`config.mk`:
```
export PLATFORM = asap7
export DESIGN_NAME = calc_operand_entry
export DESIGN_NICKNAME = d
export VERILOG_FILES = /design/src/rtl/calc_pkg.sv /design/src/rtl/calc_digit_accum.sv /design/src/rtl/calc_operand_entry.sv
export SDC_FILE = /design/constraint.sdc
export NUM_CORES = 1
export LEC_CHECK = 0
export ABC_AREA = 1
export BUFFER_PORTS_ARGS = -buffer_cell BUFx2_ASAP7_75t_R
export CELL_PAD_IN_SITES_DETAIL_PLACEMENT = 2
export CELL_PAD_IN_SITES_GLOBAL_PLACEMENT = 2
export CORE_MARGIN = 1.5
export CORE_UTILIZATION = 30
export CORNER = WC
export DETAILED_ROUTE_END_ITERATION = 10
export PLACE_DENSITY_LB_ADDON = 0.15
export SYNTH_ARGS = -nofsm -noshare
export SYNTH_HDL_FRONTEND = slang
export SYNTH_HIERARCHICAL = 1
export SYNTH_MINIMUM_KEEP_SIZE = 0
export SYNTH_SLANG_ARGS = --single-unit
```
`constraint.sdc`:
```
# times in ps, capacitances in fF
create_clock -name clk -period 1893 [get_ports clk]
set_input_delay 473.25 -clock clk [delete_from_list [all_inputs] [get_ports clk]]
set_output_delay 473.25 -clock clk [all_outputs]
set_load 1 [all_outputs]
```
`src/rtl/calc_pkg.sv`:
```
// Shared key codes, FSM state type and default digit limit for the calculator operand entry block.
package calc_pkg;

  localparam int CALC_MAX_DIGITS = 3;

  localparam logic [3:0] KEY_PLUS  = 4'hA;
  localparam logic [3:0] KEY_MINUS = 4'hB;
  localparam logic [3:0] KEY_EQ    = 4'hC;
  localparam logic [3:0] KEY_CLR   = 4'hD;

  typedef enum logic [1:0] {
    ENTER_A = 2'd0,
    ENTER_B = 2'd1,
    DONE    = 2'd2
  } calc_state_e;

endpackage

```
`src/rtl/calc_digit_accum.sv`:
```
// Decimal digit accumulator: proposes acc*10+digit and says whether it may be taken
// (digit budget not exhausted and the result still fits in 8 bits).
module calc_digit_accum #(
  parameter int CNT_W      = 2,
  parameter int MAX_DIGITS = 3
) (
  input  logic [7:0]       acc_i,
  input  logic [CNT_W-1:0] count_i,
  input  logic [3:0]       digit_i,
  output logic [7:0]       acc_o,
  output logic             accept_o
);

  // 12 bits holds the worst case 255*10+9 without wrapping.
  logic [11:0] new_val;

  assign new_val  = 12'(acc_i) * 12'd10 + 12'(digit_i);
  assign acc_o    = new_val[7:0];
  assign accept_o = (count_i < CNT_W'(MAX_DIGITS)) && (new_val <= 12'd255);

endmodule

```
`src/rtl/calc_operand_entry.sv`:
```
// Keypad operand sequencer in front of the 8-bit adder/subtractor; DONE feeds the adder
// result back as operand A so operations can be chained.
//
// state   | meaning
// ENTER_A | collecting digits of operand A
// ENTER_B | operator captured, collecting digits of operand B
// DONE    | operands held, adder result valid and displayed
module calc_operand_entry
  import calc_pkg::*;
#(
  parameter int MAX_DIGITS = CALC_MAX_DIGITS
) (
  input  logic       clk,
  input  logic       rst_n,
  input  logic       key_valid,
  input  logic [3:0] key_code,
  input  logic [7:0] result_in,
  output logic [7:0] op_a,
  output logic [7:0] op_b,
  output logic       m,
  output logic       result_valid,
  output logic       calc_start,
  output logic [7:0] display_val,
  output logic       key_reject
);

  localparam int CNT_W = $clog2(MAX_DIGITS + 1);

  calc_state_e      state_q, state_d;
  logic [7:0]       a_q, a_d, b_q, b_d;
  logic [CNT_W-1:0] a_cnt_q, a_cnt_d, b_cnt_q, b_cnt_d;
  logic             m_q, m_d, start_q, start_d, reject_q, reject_d;

  logic [7:0]       acc_sel, acc_nxt;
  logic [CNT_W-1:0] cnt_sel;
  logic             accept;
  logic             is_digit, is_op, op_sub;

  assign is_digit = (key_code <= 4'd9);
  assign is_op    = (key_code == KEY_PLUS) || (key_code == KEY_MINUS);
  assign op_sub   = (key_code == KEY_MINUS);

  // One accumulator shared by both operands; only the entry state's operand is fed in.
  assign acc_sel = (state_q == ENTER_B) ? b_q : a_q;
  assign cnt_sel = (state_q == ENTER_B) ? b_cnt_q : a_cnt_q;

  calc_digit_accum #(
    .CNT_W      (CNT_W),
    .MAX_DIGITS (MAX_DIGITS)
  ) u_accum (
    .acc_i    (acc_sel),
    .count_i  (cnt_sel),
    .digit_i  (key_code),
    .acc_o    (acc_nxt),
    .accept_o (accept)
  );

  always_ff @(posedge clk or negedge rst_n) begin
    if (!rst_n) begin
      state_q  <= ENTER_A;
      a_q      <= '0;
      b_q      <= '0;
      a_cnt_q  <= '0;
      b_cnt_q  <= '0;
      m_q      <= 1'b0;
      start_q  <= 1'b0;
      reject_q <= 1'b0;
    end else begin
      state_q  <= state_d;
      a_q      <= a_d;
      b_q      <= b_d;
      a_cnt_q  <= a_cnt_d;
      b_cnt_q  <= b_cnt_d;
      m_q      <= m_d;
      start_q  <= start_d;
      reject_q <= reject_d;
    end
  end

  always_comb begin
    state_d  = state_q;
    a_d      = a_q;
    b_d      = b_q;
    a_cnt_d  = a_cnt_q;
    b_cnt_d  = b_cnt_q;
    m_d      = m_q;
    start_d  = 1'b0;
    reject_d = 1'b0;

    if (key_valid) begin
      case (state_q)
        ENTER_A: begin
          if (is_digit) begin
            if (accept) begin
              a_d     = acc_nxt;
              a_cnt_d = a_cnt_q + CNT_W'(1);
            end else begin
              reject_d = 1'b1;
            end
          end else if (is_op) begin
            m_d     = op_sub;
            b_d     = '0;
            b_cnt_d = '0;
            state_d = ENTER_B;
          end else if (key_code == KEY_EQ) begin
            reject_d = 1'b1;
          end else if (key_code == KEY_CLR) begin
            a_d     = '0;
            a_cnt_d = '0;
            m_d     = 1'b0;
          end
        end

        ENTER_B: begin
          if (is_digit) begin
            if (accept) begin
              b_d     = acc_nxt;
              b_cnt_d = b_cnt_q + CNT_W'(1);
            end else begin
              reject_d = 1'b1;
            end
          end else if (is_op) begin
            if (b_cnt_q == '0) m_d = op_sub;
            else reject_d = 1'b1;
          end else if (key_code == KEY_EQ) begin
            start_d = 1'b1;
            state_d = DONE;
          end else if (key_code == KEY_CLR) begin
            a_d     = '0;
            b_d     = '0;
            a_cnt_d = '0;
            b_cnt_d = '0;
            m_d     = 1'b0;
            state_d = ENTER_A;
          end
        end

        DONE: begin
          if (is_digit) begin
            a_d     = {4'b0000, key_code};
            a_cnt_d = CNT_W'(1);
            b_d     = '0;
            b_cnt_d = '0;
            m_d     = 1'b0;
            state_d = ENTER_A;
          end else if (is_op) begin
            // Chained operand is already "full", so stray digits cannot extend it.
            a_d     = result_in;
            a_cnt_d = CNT_W'(MAX_DIGITS);
            b_d     = '0;
            b_cnt_d = '0;
            m_d     = op_sub;
            state_d = ENTER_B;
          end else if (key_code == KEY_EQ) begin
            reject_d = 1'b1;
          end else if (key_code == KEY_CLR) begin
            a_d     = '0;
            b_d     = '0;
            a_cnt_d = '0;
            b_cnt_d = '0;
            m_d     = 1'b0;
            state_d = ENTER_A;
          end
        end

        default: state_d = ENTER_A;
      endcase
    end
  end

  always_comb begin
    case (state_q)
      ENTER_B: display_val = b_q;
      DONE:    display_val = result_in;
      default: display_val = a_q;
    endcase
  end

  assign op_a         = a_q;
  assign op_b         = b_q;
  assign m            = m_q;
  assign result_valid = (state_q == DONE);
  assign calc_start   = start_q;
  assign key_reject   = reject_q;

endmodule
```
==> impl_metrics.py, run 1 <==
metrics = {
    "status": {
        "outcome": "finished clean",
    },
    "pwr": {
        "seq_power_share_pct": 14.7,
        "vdd_drop_max_mv": 0.849,
        "clockPowerShare_pct": 5.6,
        "p_leak_uw": 0.469,
        "p_int_uw": 71.5,
        "swShare_pct": 53.1,
        "combPwrFrac_pct": 79.8,
        "p_sw_uw": 81.5,
        "power.density_nw_per_um2": 3210,
    },
    "routing": {
        "drcViolationCount": 0,
        "drt_iter0_markers": 69,
        "wl_per_cell_um": 2.40,
        "routed_wl_mm": 1.20,
        "drt_pass1_iterations": 4,
        "ant_nets": 0,
        "via_per_inst": 6.51,
        "num_vias": 3248,
    },
    "timing": {
        "drv_slew": 0,
        "clock.fmax_mhz": 884,
        "skew_ps": 5.69,
        "hold_viol": 0,
        "finalCritPeriodShare_pct": 59.8,
        "post-route-min-period_ps": 1131,
        "timing.final.ws_setup_ps": 762,
        "max_slew_margin_pct": 25.4,
        "tightest_slew_ps": 239,
        "fin_setup_tns_ps": 0,
        "setup_violations": 0,
        "rsz0062_at_grt": "false",
    },
    "yosys": {
        "synth_area_per_cell_um2": 0.119,
        "synthFlopType": "DFFASRHQNx1",
        "netlist_top_cells_count": "OAI21x1, INVx1, NAND2x1",
        "synth_cells": 359,
        "ys_top_cells_by_area": "DFFASRHQNx1, OAI21x1, NAND2x1, NOR2x1, AOI21x1",
        "synth_top_area_share_pct": 22.2,
        "synth_seq_cells": 25,
        "yosysTopAreaCell": "DFFASRHQNx1",
        "synth_warnings": 33,
        "synth.distinct_cells": 34,
        "syn_area_um2": 42.6,
        "synth.most_common_cell": "OAI21x1",
        "yosysSeqAreaShare_pct": 22.2,
        "ys_async_sr_fraction_pct": 100,
    },
    "setup_path": {
        "cp_data_required_time_ps": 1970,
        "critPathMaxFanout": 23,
        "crit_arrival_ps": 1208,
        "reg2regPathDepth": 18,
        "rrSetupSlack_ps": 762,
        "path_class": "reg -> reg",
        "cp-start-kind": "flop",
        "worstSetupEndpointType": "flop",
        "r2r-end": "op_a[1]",
        "timing.rr.start": "state_q[0]",
    },
    "grt": {
        "grt.overflow.total": 0,
        "top_usage_layer": "M2",
        "grt_pass1_vias": 3244,
        "use_m2_pct": 16.6,
        "grt_first_pass_wirelength_mm": 1.85,
        "gr-usage-m4_pct": 1.35,
        "m3_usage_pct": 12.8,
        "grt_use_total_pct": 6.59,
        "grt_max_degree": 26,
    },
    "clock_tree": {
        "htree_levels": 1,
        "cts_inserted_buffers": 3,
        "cts_buffer_depth": 2,
        "cts_sinks": 25,
        "root_buffer": "BUFx4",
        "clk_latency_ps": 83,
        "cts.repair.resized": 0,
        "cts_hold_buffers": 0,
        "cts.clk_slew.worst_paths_ps": 49,
        "cts_tree": "done",
        "cts_setup_buffers": 0,
    },
    "final_layout": {
        "finish.instance_area_um2": 47.9,
        "drive_gt1_share_pct": 24.2,
        "area_growth_pct": 12.3,
        "multi_input_area_um2": 28.7,
        "diodes": 0,
        "fillers": 856,
        "fin_nets": 433,
        "regArea_um2": 9.48,
    },
    "place": {
        "place_area_um2": 47.3,
        "gp_congestion": 0.538,
        "pre_cts_ws_ps": 766,
        "port_buffers": 42,
        "dpl.hpwl_um": 973,
    },
    "floorplan": {
        "row_count": 43,
        "ios": 43,
        "dieArea_um2": 222,
        "die_y_um": 14.9,
        "initial_utilization_pct": 30.9,
        "dieWidth_um": 14.9,
        "core_um2": 138,
    },
    "worst_hold_path": {
        "hold_start": "op_a[4]",
        "min_path_type": "reg -> reg",
        "hold_depth": 1,
        "holdPathEnd": "op_a[4]",
    },
    "job": {
        "maxCapViolations": 0,
    },
}
-- sequential cells by signal (all words and copies together), names as in the netlist --
name / flops
state_q: 2
a_cnt_q: 2
calc_start: 1
op_a: 8
op_b: 8
m: 1
b_cnt_q: 2
key_reject: 1
-- layout by cell type (no fill, tap or decap), types with 5 or more instances in the layout --
cell | synthesis | layout
NOR2x1 | 38 | 38
XOR2x2 | 10 | 10
AO21x1 | 20 | 20
INVx1 | 49 | 49
AND2x2 | 17 | 17
BUFx2 | 5 | 42
AND3x1 | 10 | 10
TIEHIx1 | 1 | 25
AOI21x1 | 23 | 23
DFFASRHQNx1 | 25 | 25
NAND2x1 | 44 | 44
OAI21x1 | 56 | 56
AO221x1 | 9 | 9
NAND2x2 | 5 | 5
NOR2x2 | 5 | 5
-- per-stage QoR --
step	total power (uW)	hold WS [ps]	cells	utilization (%)
floorplan	128	78.9	383	-
detailed placement	146	82.7	495	34.3
CTS	155	82.3	499	34.7
global placement	145	81.7	495	34.3
finish	153	81.5	499	34.7
global route	162	84.8	499	34.7
-- worst max-delay path: stages (launching register included) --
cell         delay [ps]
DFFASRHQNx1         155
INVx2                49
NAND2x2              94
NOR2x1               49
AO21x1               77
AND2x2               58
INVx1                21
FAx1                133
INVx1                69
NOR2x1               41
AND2x2               40
OAI21x1              20
NAND3x1              21
NOR2x1               36
NOR2x1               30
NAND2x1              31
NAND2x1              45
AOI211x1            109
OAI21x1              35
-- how the worst max path moves through the flow --
stage / endpoint / start / cells after the start
after floorplan: display_val[7] / result_in[7] / 2
after global placement: op_a[4] / key_code[1] / 15
after detailed placement: op_a[4] / key_code[1] / 15
after CTS: op_b[4] / state_q[0] / 16
after global routing: op_a[4] / state_q[0] / 18
final: op_a[1] / state_q[0] / 18
-- area by class of cell --
| cell class | count | share of cell area [%] |
|---|---|---|
| timing repair buffer | 42 | 6.40 |
| tap | 86 | 5.24 |
| tie | 25 | 2.29 |
| clock buffer | 4 | 1.07 |
| inverter | 54 | 5.21 |
| sequential | 25 | 19.8 |
| multi-input combinational | 263 | 60.0 |
-- logic make-up (layout without fill, tap and decap cells) --
logic type,Yosys count,in the layout,share of synthesized area [%]
fa+ha+maj,4,4,1.92
xor+xnor,15,15,5.68
flops,25,25,22.2
compound gates,116,116,31.1
simple gates,128,128,28.6
buf+inv,70,100,10.3
other cells,1,25,0.103
-- power by group through the flow --
stage,Sequential (uW),Combinational [uW],Clock [uW]
final,22.5,122,8.54
after global routing,22.9,130,9.06
after CTS,22.5,124,8.68
after detailed placement,22.9,123,0
after global placement,22.9,122,0
after floorplan,21.1,107,0
-- per-layer routing --
layer | wire length, um | up-vias
M1 | - | 1232
M2 | 559 | 1880
M3 | 557 | 105
M4 | 56 | 31
M5 | 26 | 0
M6 | 0 | 0
M7 | 0 | -
(Power assumes the default switching activity.)
==> run 2: changes to the inputs <==
==> constraint.sdc (replaced) <==
# times in ps, capacitances in fF
create_clock -name clk -period 1046 [get_ports clk]
set_input_delay 261.5 -clock clk [delete_from_list [all_inputs] [get_ports clk]]
set_output_delay 261.5 -clock clk [all_outputs]
set_load 1 [all_outputs]
==> run 2 against run 1 <==
Worst hold slack improved by 0.98 ps. Final area increased by 0.37%. First-iteration DRC count decreased by 48%. Critical path depth increased by 1.
==> impl_metrics.py, run 2 (synthesis gave the netlist of run 1 again) <==
metrics = {
    "routing": {
        "routed_wl_mm": 1.20,
        "drcViolationCount": 0,
        "drt_pass1_iterations": 4,
        "wl_per_cell_um": 2.38,
        "drt_iter0_markers": 36,
        "num_vias": 3297,
        "via_per_inst": 6.55,
        "ant_nets": 0,
    },
    "pwr": {
        "power.density_nw_per_um2": 5740,
        "swShare_pct": 53.3,
        "vdd_drop_max_mv": 1.50,
        "p_int_uw": 128,
        "p_leak_uw": 0.471,
        "seq_power_share_pct": 14.1,
        "p_sw_uw": 147,
        "clockPowerShare_pct": 4.6,
        "combPwrFrac_pct": 81.3,
    },
    "setup_path": {
        "reg2regPathDepth": 19,
        "cp-start-kind": "flop",
        "cp_data_required_time_ps": 1102,
        "crit_arrival_ps": 1031,
        "path_class": "reg -> reg",
        "r2r-end": "op_a[3]",
        "timing.rr.start": "state_q[0]",
        "critPathMaxFanout": 23,
        "rrSetupSlack_ps": 71,
        "worstSetupEndpointType": "flop",
    },
    "worst_hold_path": {
        "hold_depth": 1,
        "holdPathEnd": "op_a[1]",
        "min_path_type": "reg -> reg",
        "hold_start": "op_a[1]",
    },
    "clock_tree": {
        "cts_tree": "done",
        "cts_buffer_depth": 2,
        "cts_setup_buffers": 0,
        "cts_sinks": 25,
        "root_buffer": "BUFx4",
        "clk_latency_ps": 82,
        "cts.clk_slew.worst_paths_ps": 46,
        "cts_hold_buffers": 0,
        "cts.repair.resized": 0,
        "cts_inserted_buffers": 3,
        "htree_levels": 1,
    },
    "floorplan": {
        "dieArea_um2": 222,
        "row_count": 43,
        "ios": 43,
        "dieWidth_um": 14.9,
        "core_um2": 138,
        "die_y_um": 14.9,
        "initial_utilization_pct": 30.9,
    },
    "timing": {
        "post-route-min-period_ps": 975,
        "drv_slew": 0,
        "fin_setup_tns_ps": 0,
        "tightest_slew_ps": 247,
        "setup_violations": 0,
        "skew_ps": 4.37,
        "rsz0062_at_grt": "false",
        "clock.fmax_mhz": 1030,
        "finalCritPeriodShare_pct": 93.3,
        "hold_viol": 0,
        "max_slew_margin_pct": 22.7,
    },
    "grt": {
        "grt_first_pass_wirelength_mm": 1.84,
        "grt_use_total_pct": 6.52,
        "grt_pass1_vias": 3220,
        "grt_max_degree": 26,
        "grt.overflow.total": 0,
    },
    "place": {
        "place_area_um2": 47.6,
        "port_buffers": 42,
        "dpl.hpwl_um": 980,
        "gp_congestion": 0.546,
    },
    "status": {
        "outcome": "finished clean",
    },
    "final_layout": {
        "final_cell_mix": "OAI21x1, INVx1, BUFx2, NAND2x1, NOR2x1",
        "diodes": 0,
        "finalCoreUtilization_pct": 34.8,
        "finish.instance_area_um2": 48.0,
        "final_common_cell": "OAI21x1",
        "drive_gt1_share_pct": 24.9,
        "area_growth_pct": 12.7,
        "fin_nets": 437,
    },
    "job": {
        "maxCapViolations": 0,
    },
}
==> run 2: cell count changes in the layout (fill, tap and decap cells not counted) <==
| cell | before | now |
|---|---|---|
| BUFx2 | 42 | 46 |
| INVx4 | 0 | 1 |
| BUFx10 | 1 | 0 |
==> run 2: critical path: stages, from the launching register on <==
cell and delay (ps):
DFFASRHQNx1 101, INVx2 29, NAND2x2 85, NOR2x1 55, AO21x1 69, AND2x2 55, FAx1 105, AO21x1 53
AOI21x1 27, NAND2x1 31, NOR2x2 27, OAI21x1 26, NAND3x1 25, NOR2x1 33, NOR2x1 25, NAND2x1 24
AND2x2 76, NAND2x1 46, OAI21x1 22, NAND2x1 20
==> run 2: how the worst max path moves through the flow <==
stage,startpoint,endpoint,slack (ps),depth (start not counted)
CTS,state_q[0],op_a[5],67,18
detailed placement,state_q[0],op_a[5],71,18
floorplan,state_q[0],op_a[3],84,23
global placement,state_q[0],op_a[3],91,19
finish,state_q[0],op_a[3],71,19
global route,state_q[0],op_a[5],31,18
==> run 2: metal layers <==
metal / up-vias / global-route usage [%] / wire [um]
M7: - / 0 / 0
M6: 0 / 0 / 0
M5: 0 / 1.27 / 30
M4: 28 / 1.89 / 78
M3: 123 / 12.4 / 548
M2: 1906 / 16.2 / 538
M1: 1240 / - / -
==> run 2: cell type report <==
class,instances,area [um2]
Tap cell,86,2.51
Clock buffer,3,0.306
Timing Repair Buffer,46,3.35
Sequential cell,25,9.48
Clock inverter,1,0.0875
Inverter,54,2.49
Fill cell,865,89.9
Multi-Input combinational cell,263,28.7
Tie cell,25,1.09
==> run 2: through the flow <==
step           hold slack, ps  power (uW)  std cells  setup WS (ps)
6_report                 82.5         276        503           70.5
3_3_place_gp             82.8         265        499           91.4
5_1_grt                  84.2         291        503           31.5
4_1_cts                  82.4         279        503           66.9
2_1_floorplan            78.9         232        383           84.4
3_5_place_dp             82.8         266        499           70.8
==> run 2: power by group through the flow <==
| stage | Sequential, uW | Combinational (uW) | Clock [uW] |
|---|---|---|---|
| after detailed placement | 39.8 | 226 | 0 |
| after global placement | 39.8 | 225 | 0 |
| after floorplan | 38.1 | 194 | 0 |
| after global routing | 39.7 | 238 | 13.6 |
| final | 39.0 | 224 | 12.6 |
| after CTS | 39.1 | 227 | 13.0 |
